==> src/rtl/jtgng_sdram_pkg.sv <==
// rtl/jtgng_sdram_pkg.sv - shared constants, FSM encoding and round-robin pick for the ROM scheduler
package jtgng_sdram_pkg;

  localparam int AW_DEF = 22;
  localparam int DW_DEF = 32;
  localparam int SLOTS  = 4;

  localparam logic [1:0] ST_IDLE      = 2'd0;
  localparam logic [1:0] ST_WAIT_ACK  = 2'd1;
  localparam logic [1:0] ST_WAIT_DATA = 2'd2;

  // First pending slot at or after ptr, ascending with wrap; ptr when nothing pends.
  function automatic logic [1:0] rr_pick(input logic [3:0] pend, input logic [1:0] ptr);
    logic [1:0] idx;
    rr_pick = ptr;
    for (int k = 3; k >= 0; k--) begin
      idx = ptr + 2'(k);
      if (pend[idx]) rr_pick = idx;
    end
  endfunction

endpackage

==> src/rtl/jtgng_rom_slot.sv <==
// rtl/jtgng_rom_slot.sv - one-entry cache per slot: tag, data, valid and the hit compare
module jtgng_rom_slot
  import jtgng_sdram_pkg::*;
#(
  parameter int AW = AW_DEF,
  parameter int DW = DW_DEF
) (
  input  logic          clk,
  input  logic          rst,
  input  logic          clr,
  input  logic          fill,
  input  logic          fill_valid,
  input  logic [AW-1:0] fill_tag,
  input  logic [DW-1:0] fill_data,
  input  logic          cs,
  input  logic [AW-1:0] addr,
  output logic          ok,
  output logic          pending,
  output logic [DW-1:0] dout
);

  logic [AW-1:0] tag;
  logic [DW-1:0] data;
  logic          valid;
  logic          hit;

  always_ff @(posedge clk) begin
    if (rst) begin
      tag   <= '0;
      data  <= '0;
      valid <= 1'b0;
    end else if (fill) begin
      tag   <= fill_tag;
      data  <= fill_data;
      valid <= fill_valid;
    end else if (clr) begin
      valid <= 1'b0;
    end
  end

  assign hit     = valid && (tag == addr);
  assign ok      = cs && hit;
  assign pending = cs && !hit;
  assign dout    = data;

endmodule

==> src/rtl/jtgng_rom_sched.sv <==
// rtl/jtgng_rom_sched.sv - four-slot ROM read scheduler with round-robin SDRAM arbitration
module jtgng_rom_sched
  import jtgng_sdram_pkg::*;
#(
  parameter int            AW      = AW_DEF,
  parameter int            DW      = DW_DEF,
  parameter logic [AW-1:0] OFFSET0 = '0,
  parameter logic [AW-1:0] OFFSET1 = '0,
  parameter logic [AW-1:0] OFFSET2 = '0,
  parameter logic [AW-1:0] OFFSET3 = '0
) (
  input  logic               clk,
  input  logic               rst,
  input  logic               downloading,
  input  logic               loop_rst,
  input  logic [3:0]         slot_cs,
  input  logic [4*AW-1:0]    slot_addr,
  output logic [3:0]         slot_ok,
  output logic [4*DW-1:0]    slot_dout,
  output logic [AW-1:0]      sdram_addr,
  output logic               sdram_req,
  input  logic               sdram_ack,
  input  logic               data_rdy,
  input  logic [DW-1:0]      data_read
);

  logic          rst_all;
  logic [1:0]    state, state_nx;
  logic [1:0]    win, rr_ptr, winner;
  logic [AW-1:0] cap_addr;
  logic [3:0]    pending;
  logic          issue, fill_en;
  logic [AW-1:0] addr_a [SLOTS];
  logic [AW-1:0] off_a  [SLOTS];

  assign rst_all = rst || loop_rst;
  assign off_a[0] = OFFSET0;
  assign off_a[1] = OFFSET1;
  assign off_a[2] = OFFSET2;
  assign off_a[3] = OFFSET3;
  assign winner   = rr_pick(pending, rr_ptr);

  for (genvar g = 0; g < SLOTS; g++) begin : g_slot
    assign addr_a[g] = slot_addr[g*AW +: AW];

    jtgng_rom_slot #(.AW(AW), .DW(DW)) u_slot (
      .clk        (clk),
      .rst        (rst_all),
      .clr        (downloading),
      .fill       (fill_en && (win == 2'(g))),
      .fill_valid (!downloading),
      .fill_tag   (cap_addr),
      .fill_data  (data_read),
      .cs         (slot_cs[g]),
      .addr       (addr_a[g]),
      .ok         (slot_ok[g]),
      .pending    (pending[g]),
      .dout       (slot_dout[g*DW +: DW])
    );
  end

  always_ff @(posedge clk) begin
    if (rst_all) state <= ST_IDLE;
    else         state <= state_nx;
  end

  always_comb begin
    state_nx = state;
    case (state)
      ST_IDLE:      if (|pending && !downloading) state_nx = ST_WAIT_ACK;
      ST_WAIT_ACK:  if (sdram_ack)                state_nx = ST_WAIT_DATA;
      ST_WAIT_DATA: if (data_rdy)                 state_nx = ST_IDLE;
      default:                                    state_nx = ST_IDLE;
    endcase
  end

  always_comb begin
    issue   = (state == ST_IDLE) && |pending && !downloading;
    fill_en = (state == ST_WAIT_DATA) && data_rdy;
  end

  // The fill is tagged with the captured address, so a slot that moved on does not hit.
  always_ff @(posedge clk) begin
    if (rst_all) begin
      win        <= '0;
      rr_ptr     <= '0;
      cap_addr   <= '0;
      sdram_addr <= '0;
      sdram_req  <= 1'b0;
    end else begin
      if (issue) begin
        win        <= winner;
        cap_addr   <= addr_a[winner];
        sdram_addr <= addr_a[winner] + off_a[winner];
        sdram_req  <= 1'b1;
      end
      if ((state == ST_WAIT_ACK) && sdram_ack) sdram_req <= 1'b0;
      if (fill_en) rr_ptr <= win + 2'd1;
    end
  end

endmodule

==> config.mk <==
export PLATFORM = asap7
export DESIGN_NAME = jtgng_rom_sched
export DESIGN_NICKNAME = d
export VERILOG_FILES = /design/src/rtl/jtgng_sdram_pkg.sv /design/src/rtl/jtgng_rom_slot.sv /design/src/rtl/jtgng_rom_sched.sv
export SDC_FILE = /design/constraint.sdc
export NUM_CORES = 1
export LEC_CHECK = 0
export ABC_AREA = 1
export BUFFER_PORTS_ARGS = -buffer_cell BUFx2_ASAP7_75t_R
export CAP_MARGIN = 20
export CORE_AREA = 1 1 21 21.2
export CORNER = TC
export CTS_CLUSTER_DIAMETER = 40
export DETAILED_ROUTE_END_ITERATION = 10
export DIE_AREA = 0 0 22 22.2
export GPL_TIMING_DRIVEN = 1
export PLACE_DENSITY = 0.78
export RECOVER_POWER = 25
export SYNTH_ARGS = -nofsm -noshare
export SYNTH_HDL_FRONTEND = slang
export SYNTH_SLANG_ARGS = --single-unit
==> constraint.sdc <==
# times in ps, capacitances in fF
create_clock -name clk -period 630 [get_ports clk]
set_input_delay 63 -clock clk [delete_from_list [all_inputs] [get_ports clk]]
set_output_delay 63 -clock clk [all_outputs]
set_load 0.5 [all_outputs]
Word-level counts from Yosys, hierarchy flattened
Cells that the tools add are included.
- bits in registers: 271
- input bits: 130
- output and inout bits: 155
- word-level logic and storage cells: 104
- add/subtract/negate cells: 5
- $lt $le $gt $ge: 5
- eq/ne operators: 12
- muxes and demuxes: 27
- bitwise gates (word level): 1
- reduce and logical (&&, ||, !) cells: 36
- operators by type and width (kind ; count):
    binary-select mux 22 bit (select 2 bit) ; 2
    equality test 22 bit ; 4
    two-way mux 22 bit ; 4
    adder 22 bit ; 1
    logical AND 1 bit ; 21
    two-way mux 2 bit ; 7
    < comparator 2 x 3 -> 1 bit, second input constant ; 4
    two-way mux 1 bit ; 9
    binary-select mux 1 bit (select 2 bit) ; 4
    nonzero test 2 bit ; 4
    equality test 2 bit, second input constant ; 3
    != test 2 bit, second input constant ; 3
    case mux 2 bit (3 select lines) ; 1
    zero test 1 bit ; 5
    adder 2 x 1 -> 2 bit, second input constant ; 2
    adder 2 bit, second input constant ; 2
    equality test 2 x 1 -> 1 bit, second input constant ; 2
    zero test 2 bit ; 2
    OR reduction 4 bit ; 1
    greater-or-equal comparator 3 bit, second input constant ; 1
    NOT 2 -> 3 bit ; 1
    AND reduction 3 bit ; 1
    OR reduction 2 bit ; 1
    logical OR 1 bit ; 1

Depth between registers and ports, before layout
Gate-level depths: netlist of run 1.
- depth in word-level cells: 15
- gate-level depth with buffers: 19
- gate-level depth less buffers: 18

Cells and area by module
From an unflattened synthesis of run 1, not the netlist that was laid out.
- cell total of the unflattened synthesis: 1433
- area total of the unflattened synthesis: 188.403 um2
- modules (own cells, without submodules) (module ; times used ; cells an instance ; area each (um2) ; sequential area each (um2)):
    jtgng_rom_slot ; 4 ; 272 ; 37.383 ; 16.038
    jtgng_rom_sched ; 1 ; 345 ; 38.870 ; 8.456

Worst setup path after synthesis of run 1
Ideal clock, no wire load.
- kind: input -> register
- from: input slot_addr[73]
- to: register sdram_addr[7]
- setup time: 21.1 ps
- data arrival time: 386.5 ps
- data required time: 608.9 ps
- setup slack: 222.4 ps
- stages on the path: 19
- buffers on the path: 3
- cells stage by stage: BUFx2 NOR2x1 NOR2x1 NAND2x1 NOR2x1 NAND2x1 NOR3x1 OAI21x1 AOI21x1 NOR2x1 INVx1 OAI21x1 AOI21x1 BUFx4f BUFx5 OAI21x1 AOI21x1 NOR2x1 AOI21x1
- longest elaborated chain between the ends: 15
- elaborated cells between the ends (all ways): 27
- those cells by class: add/sub (1); eq/ne (1); mux (18); bitwise (1); reduce/logical (6)
- RTL lines (what ; RTL line ; source):
    start, declared ; jtgng_rom_sched.sv:17 ; input logic [4*AW-1:0] slot_addr,
    equality test 22 bit ; jtgng_rom_slot.sv:41 ; assign hit = valid && (tag == addr);
    logical AND 1 bit ; jtgng_rom_slot.sv:41 ;
    zero test 1 bit ; jtgng_rom_slot.sv:43 ; assign pending = cs && !hit;
    logical AND 1 bit ; jtgng_rom_slot.sv:43 ;
    binary-select mux 1 bit (select 2 bit) ; jtgng_sdram_pkg.sv:18 ; if (pend[idx]) rr_pick = idx;
    two-way mux 1 bit (not written as such) ; jtgng_sdram_pkg.sv:18 ;
    two-way mux 2 bit (4 in a row) ; jtgng_sdram_pkg.sv:18 ;
    NOT 2 -> 3 bit (not written as such) ; jtgng_rom_sched.sv:94 ; sdram_addr <= addr_a[winner] + off_a[winner];
    binary-select mux 22 bit (select 2 bit) ; jtgng_rom_sched.sv:94 ;
    two-way mux 22 bit (not written as such) (2 in a row) ; jtgng_rom_sched.sv:94 ;
    adder 22 bit ; jtgng_rom_sched.sv:94 ;
    end signal, assigned ; jtgng_rom_sched.sv:94 ;
    end, declared ; jtgng_rom_sched.sv:20 ; output logic [AW-1:0] sdram_addr,
Parallel ways exist; a longest one is shown, timed or not. The select of a mux whose other input is x is not followed.
A chain may end at the register's enable or synchronous reset.

Worst setup path after layout of run 1
- from: register rr_ptr[0]
- to: register sdram_addr[19]
- longest elaborated chain between the ends: 12
- elaborated cells between the ends (all ways): 23
- those cells by class: add/sub (4); mux (18); bitwise (1)
- RTL lines (what ; RTL line ; source):
    start, declared ; jtgng_rom_sched.sv:29 ; logic [1:0] win, rr_ptr, winner;
    start signal, assigned ; jtgng_rom_sched.sv:98 ; if (fill_en) rr_ptr <= win + 2'd1;
    adder 2 bit ; jtgng_sdram_pkg.sv:17 ; idx = ptr + 2'(k);
    binary-select mux 1 bit (select 2 bit) ; jtgng_sdram_pkg.sv:18 ;
    two-way mux 1 bit (not written as such) ; jtgng_sdram_pkg.sv:18 ;
    two-way mux 2 bit (3 in a row) ; jtgng_sdram_pkg.sv:18 ;
    two-way mux 2 bit * ; jtgng_sdram_pkg.sv:18 ;
    NOT 2 -> 3 bit (not written as such) * ; jtgng_rom_sched.sv:94 ;
    binary-select mux 22 bit (select 2 bit) ; jtgng_rom_sched.sv:94 ;
    two-way mux 22 bit (not written as such) (2 in a row) ; jtgng_rom_sched.sv:94 ;
    adder 22 bit * ; jtgng_rom_sched.sv:94 ;
Mark *: on every way between the ends. The rest lies on a longest branch, timed or not. The select of a mux whose other input is x is not followed.

==> flow_metrics.py, run 1 <==
metrics = {
    "clocking": {
        "tritoncts": "done",
        "htreeDepth": 1,
        "numCtsBuffers": 31,
        "cts_root_buf": "BUFx4",
        "cts.sinks": 249,
        "clk_pin_slew_ps": 17,
        "clock_latency_ps": 106,
        "cts_buffer_depth": 3,
    },
    "timing": {
        "drv_slew": 0,
        "tns_ps": 0,
        "rsz0062_at_grt": "no",
        "final.setup.worst_slack_ps": 77.95,
        "skew_ps": 10.49,
        "min_period_ps": 552.1,
        "final-setup-viol-count": 0,
        "hold_viol_final": 0,
        "max_clock_freq_mhz": 1811,
        "finalCritPeriodShare": 0.8763,
        "relSlewSlack": 0.2990,
        "worst_slew_pin_slew_ps": 224.3,
    },
    "setup_path": {
        "reg2reg_depth": 13,
        "end_kind": "register",
        "rr_endpoint": "sdram_addr[19]$_SDFFE_PP0P_",
        "cp-start-kind": "register",
        "critical_path_arrival_ps": 640,
        "path_max_fanout": 12,
        "path_class": "reg -> reg",
        "rr_startpoint": "rr_ptr[0]$_SDFFE_PP0P_",
        "required_ps": 718,
        "r2r_slack_ps": 78,
    },
    "synthesis": {
        "ys_ff_latch": 249,
        "synth_top_area_frac": 0.3405,
        "syn_area_sq_um": 213.2,
        "syn_nets": 1954,
        "ys_warn_count": 1,
        "synthTopCellsByArea": "DFFHQNx1 34%, NAND2x1 13%, OA211x2 12%",
        "synthCells": 1824,
        "yosysTopAreaCell": "DFFHQNx1",
        "synth_cell_types": 36,
        "seq_area_frac_synth": 0.3405,
        "syn_avg_cell_area_sq_um": 0.1169,
    },
    "detailed_routing": {
        "wl_mm": 5.570,
        "vias": 16420,
        "drt_iter0_drc": 293,
        "drc": 0,
        "routed_via_density": 7.405,
        "antenna_left": 0,
        "routedWlPerCell_microns": 2.511,
        "first_pass_iters": 4,
    },
    "grt": {
        "grt_overflow": 0,
        "grt_max_degree": 111,
        "gr-usage-all-layers": 0.1349,
        "first_global_vias": 14970,
        "grt_first_pass_wirelength_mm": 8.233,
    },
    "cells_and_area": {
        "drive_gt1_frac": 0.3324,
        "layout_common_cells": "352 x INVx1, 328 x NAND2x1, 317 x BUFx2, 249 x DFFHQNx1, 225 x OA211x2",
        "diodes": 0,
        "area_growth_pct": 12.30,
        "finalNetCount": 2178,
        "final_common_cell": "INVx1",
        "fill_cells": 2067,
        "layout.cells.non_filler": 2218,
    },
    "power_and_ir_drop": {
        "power_density_mw_per_mm2": 4204,
        "finalPower_uw": 1007,
        "p_leak_uw": 0.2199,
        "peakVddDrop_v": 0.001350,
    },
    "min_path": {
        "hp-start": "slot_addr[75]",
        "hold-path-endpoint": "sdram_addr[9]$_SDFFE_PP0P_",
        "hold_class": "in -> reg",
        "min_path_cells": 5,
    },
    "floorplanning": {
        "core_area_sq_um": 398.1,
        "die_area_sq_um": 488.4,
        "io-pin-count": 285,
        "placementRows": 74,
        "start_util": 0.5356,
        "die_w_microns": 22,
        "die_h_microns": 22.20,
    },
    "placed_design": {
        "post-place-cells": 2142,
        "numPortBuffers": 284,
        "post-place-ws_ps": 112.9,
        "place.gp.congestion": 0.6306,
        "dpl.hpwl_mm": 4.176,
    },
    "outcome": {
        "status": "completed",
    },
    "flow_run": {
        "cap_violations": 0,
    },
}
==> how the worst max path moves through the flow <==
| stage | from | to | slack [ps] | cells after the start |
|---|---|---|---|---|
| finish | rr_ptr[0]$_SDFFE_PP0P_ | sdram_addr[19]$_SDFFE_PP0P_ | 78 | 13 |
| CTS | rr_ptr[0]$_SDFFE_PP0P_ | sdram_addr[6]$_SDFFE_PP0P_ | 118 | 12 |
| detailed placement | slot_addr[48] | sdram_addr[17]$_SDFFE_PP0P_ | 113 | 18 |
| floorplan | slot_addr[73] | sdram_addr[7]$_SDFFE_PP0P_ | 222 | 19 |
| global route | rr_ptr[0]$_SDFFE_PP0P_ | sdram_addr[17]$_SDFFE_PP0P_ | 62 | 14 |
| global placement | slot_addr[53] | sdram_addr[12]$_SDFFE_PP0P_ | 122 | 18 |
==> routing by layer <==
layer	GRT usage	vias up	wire length (microns)
M1	-	6236	-
M5	0.03475	2	247
M3	0.2751	1296	2633
M7	0	-	0
M4	0.05691	228	770
M6	0	0	0
M2	0.2914	8662	1919
==> worst max-delay path: stages (launching register included) <==
cell and delay (ps):
DFFHQNx1 48, BUFx2 46, INVx1 91, OAI21x1 51, NAND3x1 37, AOI21x1 21
INVx1 14, AOI21x1 15, NOR2x1 65, INVx2 61, AOI21x1 28, NOR2x1 16
BUFx2 21, AOI21x1 11
==> per-stage QoR <==
step	util	cell area (sq um)	hold slack (ps)
floorplan	-	213.2	68.81
global placement	0.5775	229.9	70.17
detailed placement	0.5775	229.9	70.64
CTS	0.5987	238.4	1.010
global route	0.6014	239.4	0.01928
finish	0.6014	239.4	6.201
==> power breakdown <==
part | leakage [uW] | total (uW) | switching (uW) | internal [uW]
combinational | 0.155 | 119 | 75.3 | 43.9
sequential | 0.0545 | 481 | 8.20 | 473
clock | 0.0105 | 406 | 174 | 232
==> what timing repair did <==
action | in CTS | in global routing
setup buffers | 0 | 0
endpoints found under the setup margin | 0 | 0
gates resized for setup | 0 | 0
hold endpoints to repair | 5 | 11
hold buffers | 6 | 15
==> flip-flops by register name (all words and copies together), names as in the netlist <==
name	flops
win	2
g_slot.u_slot.dout	128
sdram_addr	22
g_slot.u_slot.tag	88
g_slot.u_slot.valid	4
sdram_req	1
rr_ptr	2
state	2
==> kinds of logic after synthesis <==
| kind of cell | share of synthesized area |
|---|---|
| compound gates | 0.2571 |
| buf+inv | 0.1191 |
| flops | 0.3405 |
| simple gates | 0.2495 |
| xor+xnor | 0.03385 |
==> synth_stat cells, drive strengths merged <==
cell	instances
NOR3	8
NAND3	11
AO21	19
OA22	2
OA211	225
AOI211	1
OR2	2
AOI22	17
OAI21	91
AND2	24
AND4	4
OA21	14
OAI22	11
AO22	4
NAND2	334
DFFHQN	249
AND3	7
OR4	1
OR3	11
XNOR2	1
AND5	7
INV	356
AOI21	84
XOR2	43
BUF	127
NOR2	171
==> area by class of cell <==
class                   instances  area [sq um]  share of cell area
inverters                     356         15.64             0.06534
flip-flops and latches        249         72.61              0.3032
clock inverters                 1       0.07290           0.0003045
repair buffers                318         23.65             0.09876
clock buffers                  54         7.932             0.03312
multi-input cells            1092         115.2              0.4812
well taps                     148         4.316             0.01802
Power figures use the tool's default switching activity.
==> run 2, diff against run 1 <==
--- a/config.mk
+++ b/config.mk
@@ -5,16 +5,17 @@
 export SDC_FILE = /design/constraint.sdc
 export NUM_CORES = 1
 export LEC_CHECK = 0
-export ABC_AREA = 1
+export ABC_AREA = 0
 export BUFFER_PORTS_ARGS = -buffer_cell BUFx2_ASAP7_75t_R
 export CAP_MARGIN = 20
-export CORE_AREA = 1 1 21 21.2
+export CORE_AREA = 1 1 19.2 19.4
 export CORNER = TC
+export CTS_BUF_LIST = BUFx4_ASAP7_75t_R
 export CTS_CLUSTER_DIAMETER = 40
 export DETAILED_ROUTE_END_ITERATION = 10
-export DIE_AREA = 0 0 22 22.2
+export DIE_AREA = 0 0 20.2 20.4
 export GPL_TIMING_DRIVEN = 1
-export PLACE_DENSITY = 0.78
+export PLACE_DENSITY = 0.79
 export RECOVER_POWER = 25
 export SYNTH_ARGS = -nofsm -noshare
 export SYNTH_HDL_FRONTEND = slang
==> flow_metrics.py, run 2 <==
metrics = {
    "grt": {
        "grt_max_degree": 193,
        "first_global_vias": 12720,
        "grt_overflow": 0,
        "grt_first_pass_wirelength_mm": 6.866,
        "gr-usage-all-layers": 0.1321,
    },
    "cells_and_area": {
        "layout_common_cells": "325 x BUFx2, 249 x DFFHQNx1, 242 x NAND2x1, 234 x OA211x2, 164 x INVx1",
        "final_common_cell": "BUFx2",
        "largest_reg_flops": 128,
        "fill_cells": 1634,
        "design_area_sq_um": 203.9,
        "area_growth_pct": 16.03,
        "finalNetCount": 1747,
        "drive_gt1_frac": 0.4738,
        "diodes": 0,
        "layout.cells.non_filler": 1774,
    },
    "timing": {
        "final-setup-viol-count": 0,
        "relSlewSlack": 0.3278,
        "final.setup.worst_slack_ps": 123.8,
        "worst_slew_pin_slew_ps": 215.1,
        "tns_ps": 0,
        "max_clock_freq_mhz": 1976,
        "skew_ps": 9.361,
        "hold_viol_final": 0,
        "finalCritPeriodShare": 0.8035,
        "rsz0062_at_grt": "no",
        "min_period_ps": 506.2,
        "drv_slew": 0,
    },
    "synthesis": {
        "seq_area_frac_synth": 0.4131,
        "synthTopCellsByArea": "DFFHQNx1 41%, OA211x2 16%, NAND2x1 12%",
        "synth_commonest_cells": "249 x DFFHQNx1, 242 x NAND2x1, 234 x OA211x2",
        "yosysTopAreaCell": "DFFHQNx1",
        "synth_top_area_frac": 0.4131,
        "synth_ff_type": "DFFHQNx1",
        "synthAdderAreaFrac": 0,
        "synth_comb_area_leader": "compound AO/OA/AOI/OAI gates",
        "synthCells": 1337,
        "synthSimpleGateAreaFrac": 0.1969,
        "synth-compound-area-share": 0.2629,
        "synth_cell_types": 33,
        "syn_nets": 1467,
        "ys_warn_count": 1,
        "syn_area_sq_um": 175.7,
        "async_flop_share": 0,
        "synthXorXnorAreaFrac": 0.04314,
        "ys_ff_latch": 249,
        "yosysMostFrequentCell": "DFFHQNx1",
        "syn_avg_cell_area_sq_um": 0.1314,
    },
    "floorplanning": {
        "die_w_microns": 20.20,
        "placementRows": 67,
        "start_util": 0.5354,
        "die_area_sq_um": 412.1,
        "die_h_microns": 20.40,
        "io-pin-count": 285,
        "core_area_sq_um": 328.2,
    },
    "placed_design": {
        "dpl.hpwl_mm": 3.337,
        "place.gp.congestion": 0.6634,
        "post-place-ws_ps": 117.8,
        "post-place-cells": 1663,
        "placed_cell_area_sq_um": 193.8,
        "numPortBuffers": 284,
    },
    "power_and_ir_drop": {
        "p_int_uw": 681.0,
        "switching_share": 0.2467,
        "comb_power_share": 0.100,
        "p_leak_uw": 0.1949,
        "p_sw_uw": 223.1,
        "finalPower_uw": 904.2,
        "pwr-share-clk": 0.378,
        "seq_power_share": 0.523,
        "power_density_mw_per_mm2": 4434,
        "peakVddDrop_v": 0.001228,
    },
    "clocking": {
        "cts_buffer_depth": 3,
        "postCtsResizedCells": 0,
        "htreeDepth": 2,
        "clk_pin_slew_ps": 20,
        "clock_latency_ps": 99,
        "tritoncts": "done",
        "cts_root_buf": "BUFx4",
        "cts.sinks": 249,
        "numCtsBuffers": 44,
    },
    "detailed_routing": {
        "drt_iter0_drc": 405,
        "routed_via_density": 7.961,
        "antenna_left": 0,
        "drc": 0,
        "first_pass_iters": 5,
        "wl_mm": 4.650,
        "routedWlPerCell_microns": 2.621,
        "vias": 14120,
    },
    "setup_path": {
        "cp-start-kind": "register",
        "path_class": "reg -> reg",
        "end_kind": "register",
        "path_cells": "AO22x1 -> OR4x1 -> OR4x1 -> OR4x1 -> AOI21x1 -> OAI22x1 -> NAND2x1 -> AND2x2 -> AOI221x1 -> BUFx2",
        "critical_path_arrival_ps": 600,
        "cp_slowest_cell": "NAND2x1",
        "cp_common_cell": "OR4x1",
        "slowest_delay_ps": 83,
        "path_max_fanout": 22,
        "required_ps": 724,
    },
    "outcome": {
        "status": "completed",
    },
    "min_path": {
        "hold_class": "in -> reg",
    },
    "flow_run": {
        "cap_violations": 0,
    },
}
==> run 2: cell types whose count changed after synthesis, sizes merged, moves of 44 or more <==
cell / previous run / this run
OAI21: 91 / 0
INV: 356 / 164
AND3: 7 / 51
NAND2: 334 / 242
NOR2: 171 / 14
AOI21: 84 / 21
==> run 2: repair_timing <==
item | 4_1_cts | 5_1_grt
hold buffers | 41 | 0
setup buffers | 0 | 0
hold endpoints to repair | 126 | 0
==> run 2: final cells by class <==
| type | instances | area, sq um | area share |
|---|---|---|---|
| Multi-Input combinational cell | 822 | 88.38 | 0.4334 |
| Sequential cell | 249 | 72.61 | 0.3561 |
| Timing Repair Buffer | 336 | 25.18 | 0.1235 |
| Inverter | 164 | 7.173 | 0.03518 |
| Clock buffer | 58 | 5.919 | 0.02903 |
| Tap cell | 134 | 3.907 | 0.01916 |
| Clock inverter | 11 | 0.7436 | 0.003647 |
==> run 2: metal layers <==
metal / wire (microns) / global-route usage
M2: 1571 / 0.2940
M3: 2082 / 0.2496
M7: 0 / 0
M4: 703 / 0.05670
M5: 293 / 0.04978
M6: 0 / 0
==> run 2: critical path, delay by kind of cell (launching register included) <==
kind / cells / cell delay (ps)
buf+inv: 1 / 26
simple gates: 5 / 264
compound gates: 4 / 141
flops: 1 / 65
==> run 2: stage by stage <==
step	hold WS (ps)	util
floorplan	50.81	-
global placement	52.53	0.5905
detailed placement	52.68	0.5905
CTS	1.976	0.6199
global route	0.2588	0.6213
finish	5.316	0.6213
==> run 2: path summary, 6_finish.rpt <==
kind | startpoint | endpoint | slack [ps] | depth (start not counted)
min | slot_addr[81] | sdram_addr[15]$_SDFFE_PP0P_ | 5 | 3
min reg2reg | g_slot[1].u_slot.valid$_SDFFE_PP0P_ | g_slot[1].u_slot.valid$_SDFFE_PP0P_ | 53 | 1
max reg2reg | g_slot[3].u_slot.tag[17]$_SDFFE_PP0P_ | sdram_addr[16]$_SDFFE_PP0P_ | 124 | 10
max | g_slot[3].u_slot.tag[17]$_SDFFE_PP0P_ | sdram_addr[16]$_SDFFE_PP0P_ | 124 | 10
==> run 2: cell families (layout without fill, tap and decap cells) <==
logic type             count (synthesis)  after routing
AO/OA/AOI/OAI                        391            391
XOR/XNOR                              47             47
buffers and inverters                266            569
flip-flops                           249            249
AND/OR/NAND/NOR                      384            384
==> run 2: power groups by stage <==
stage | combinational (uW) | clock [uW] | sequential [uW]
after floorplan | 52.1 | 0 | 490
after global placement | 82.7 | 0 | 490
after detailed placement | 83.1 | 0 | 490
after CTS | 87.7 | 342 | 473
after global routing | 92.8 | 358 | 472
final | 90.0 | 341 | 473
==> run 3, diff against run 2 <==
==> constraint.sdc (replaced) <==
# times in ps, capacitances in fF
create_clock -name clk -period 498 [get_ports clk]
set_input_delay 49.8 -clock clk [delete_from_list [all_inputs] [get_ports clk]]
set_output_delay 49.8 -clock clk [all_outputs]
set_load 0.5 [all_outputs]
==> flow_metrics.py, run 3 (synthesis gave the netlist of run 2 again) <==
metrics = {
    "outcome": {
        "status": "completed",
    },
    "timing": {
        "worst_slew_pin_slew_ps": 224.2,
        "min_period_ps": 458.3,
        "max_clock_freq_mhz": 2182,
        "finalCritPeriodShare": 0.9203,
        "skew_ps": 7.649,
        "hold_viol_final": 0,
        "tns_ps": 0,
        "drv_slew": 0,
        "relSlewSlack": 0.2994,
        "final.setup.worst_slack_ps": 39.68,
        "final-setup-viol-count": 0,
        "rsz0062_at_grt": "no",
    },
    "setup_path": {
        "cp-start-kind": "register",
        "path_max_fanout": 10,
        "cp_slowest_cell": "DFFHQNx1",
        "path_class": "reg -> reg",
        "rr_startpoint": "g_slot[3].u_slot.tag[16]$_SDFFE_PP0P_",
        "r2r_slack_ps": 40,
        "critical_path_arrival_ps": 543,
        "cp_common_cell": "OR4x1",
        "slowest_delay_ps": 64,
        "end_kind": "register",
        "worst-path-buf-inv": 3,
        "required_ps": 583,
        "reg2reg_depth": 12,
        "critical-path-top-delay-family": "compound AO/OA/AOI/OAI gates",
        "rr_endpoint": "sdram_addr[2]$_SDFFE_PP0P_",
        "path_cells": "AO22x1 -> OR4x1 -> OR4x1 -> OR4x1 -> AOI21x1 -> AO221x1 -> BUFx3 -> OA21x2 -> AOI21x1 -> BUFx2 -> AOI221x1 -> BUFx2",
    },
    "clocking": {
        "cts_setup_buffers": 0,
        "clock_latency_ps": 96,
        "htreeDepth": 2,
        "tritoncts": "done",
        "numCtsBuffers": 44,
        "cts.sinks": 249,
        "cts_root_buf": "BUFx4",
        "cts_buffer_depth": 3,
        "clk_pin_slew_ps": 19,
    },
    "grt": {
        "first_global_vias": 12900,
        "grt_max_degree": 95,
        "grt_first_pass_wirelength_mm": 6.963,
        "gr-usage-all-layers": 0.1339,
        "grt_overflow": 0,
    },
    "cells_and_area": {
        "largest_reg_flops": 128,
        "diodes": 0,
        "layout_common_cells": "357 x BUFx2, 249 x DFFHQNx1, 242 x NAND2x1, 234 x OA211x2, 164 x INVx1",
        "layout.cells.non_filler": 1829,
        "design_area_sq_um": 208.0,
        "finalNetCount": 1792,
        "area_growth_pct": 18.34,
        "final_common_cell": "BUFx2",
        "drive_gt1_frac": 0.4909,
    },
    "floorplanning": {
        "io-pin-count": 285,
        "die_area_sq_um": 412.1,
        "die_w_microns": 20.20,
        "start_util": 0.5354,
        "placementRows": 67,
        "die_h_microns": 20.40,
        "core_area_sq_um": 328.2,
    },
    "placed_design": {
        "dpl.hpwl_mm": 3.442,
        "post-place-ws_ps": 43.44,
        "place.gp.congestion": 0.6538,
        "post-place-cells": 1677,
        "numPortBuffers": 284,
        "placed_cell_area_sq_um": 195.2,
    },
    "detailed_routing": {
        "drc": 0,
        "routedWlPerCell_microns": 2.627,
        "vias": 14380,
        "wl_mm": 4.804,
        "drt_iter0_drc": 442,
        "routed_via_density": 7.861,
        "antenna_left": 0,
        "first_pass_iters": 4,
    },
    "power_and_ir_drop": {
        "peakVddDrop_v": 0.001592,
        "finalPower_uw": 1178,
        "power_density_mw_per_mm2": 5664,
        "p_leak_uw": 0.1998,
    },
    "min_path": {
        "min_path_cells": 3,
        "hold-path-endpoint": "sdram_addr[20]$_SDFFE_PP0P_",
        "hold_class": "in -> reg",
        "hp-start": "slot_addr[20]",
    },
    "flow_run": {
        "cap_violations": 0,
    },
}
## run 3: worst max-delay path by stage
stage                                          start                          end  slack [ps]  depth (start not counted)
3_5_place_dp                           slot_addr[68]   sdram_addr[9]$_SDFFE_PP0P_          43                         12
4_1_cts        g_slot[3].u_slot.tag[16]$_SDFFE_PP0P_   sdram_addr[2]$_SDFFE_PP0P_          50                         12
2_1_floorplan   g_slot[3].u_slot.tag[2]$_SDFFE_PP0P_  sdram_addr[10]$_SDFFE_PP0P_          87                         11
3_3_place_gp                           slot_addr[68]   sdram_addr[0]$_SDFFE_PP0P_          47                         11
5_1_grt        g_slot[3].u_slot.tag[16]$_SDFFE_PP0P_   sdram_addr[2]$_SDFFE_PP0P_          27                         12
6_report       g_slot[3].u_slot.tag[16]$_SDFFE_PP0P_   sdram_addr[2]$_SDFFE_PP0P_          40                         12
## run 3: area by class of cell
class	count	area, sq um
inverters	164	7.173
multi-input cells	822	88.38
repair buffers	381	28.47
clock inverters	16	1.006
well taps	134	3.907
clock buffers	63	6.430
flip-flops and latches	249	72.61
fillers	1659	120.2
## run 3: metrics by stage
| step | hold WS (ps) | utilization |
|---|---|---|
| after floorplan | 50.81 | - |
| after global placement | 52.39 | 0.5948 |
| after detailed placement | 54.24 | 0.5948 |
| after CTS | 0.002845 | 0.6286 |
| after global routing | 0.02762 | 0.6337 |
| final | 4.761 | 0.6337 |
## run 3: tightest hold or removal path: stages
cell     delay (ps)
BUFx2            19
AO21x1           21
AO221x1          23
## run 3: per-layer routing
metal | routed length, microns | vias to the layer above | global-route usage
M7 | 0 | - | 0
M6 | 2 | 0 | 0
M5 | 290 | 2 | 0.04778
M4 | 705 | 279 | 0.05632
M3 | 2210 | 1250 | 0.2618
M2 | 1595 | 7578 | 0.2912
M1 | - | 5268 | -
## run 3: report_power, final
part | switching, uW | total (uW) | internal, uW | leakage, uW
Clock | 229 | 461 | 232 | 0.00847
Combinational | 63.5 | 120 | 56.2 | 0.137
Sequential | 1.88 | 597 | 595 | 0.0545
Total | 294 | 1180 | 884 | 0.200
## run 3: what timing repair did
action | CTS | global route
hold buffers | 50 | 23
endpoints found under the hold margin | 136 | 48
gates resized for setup | 0 | 0
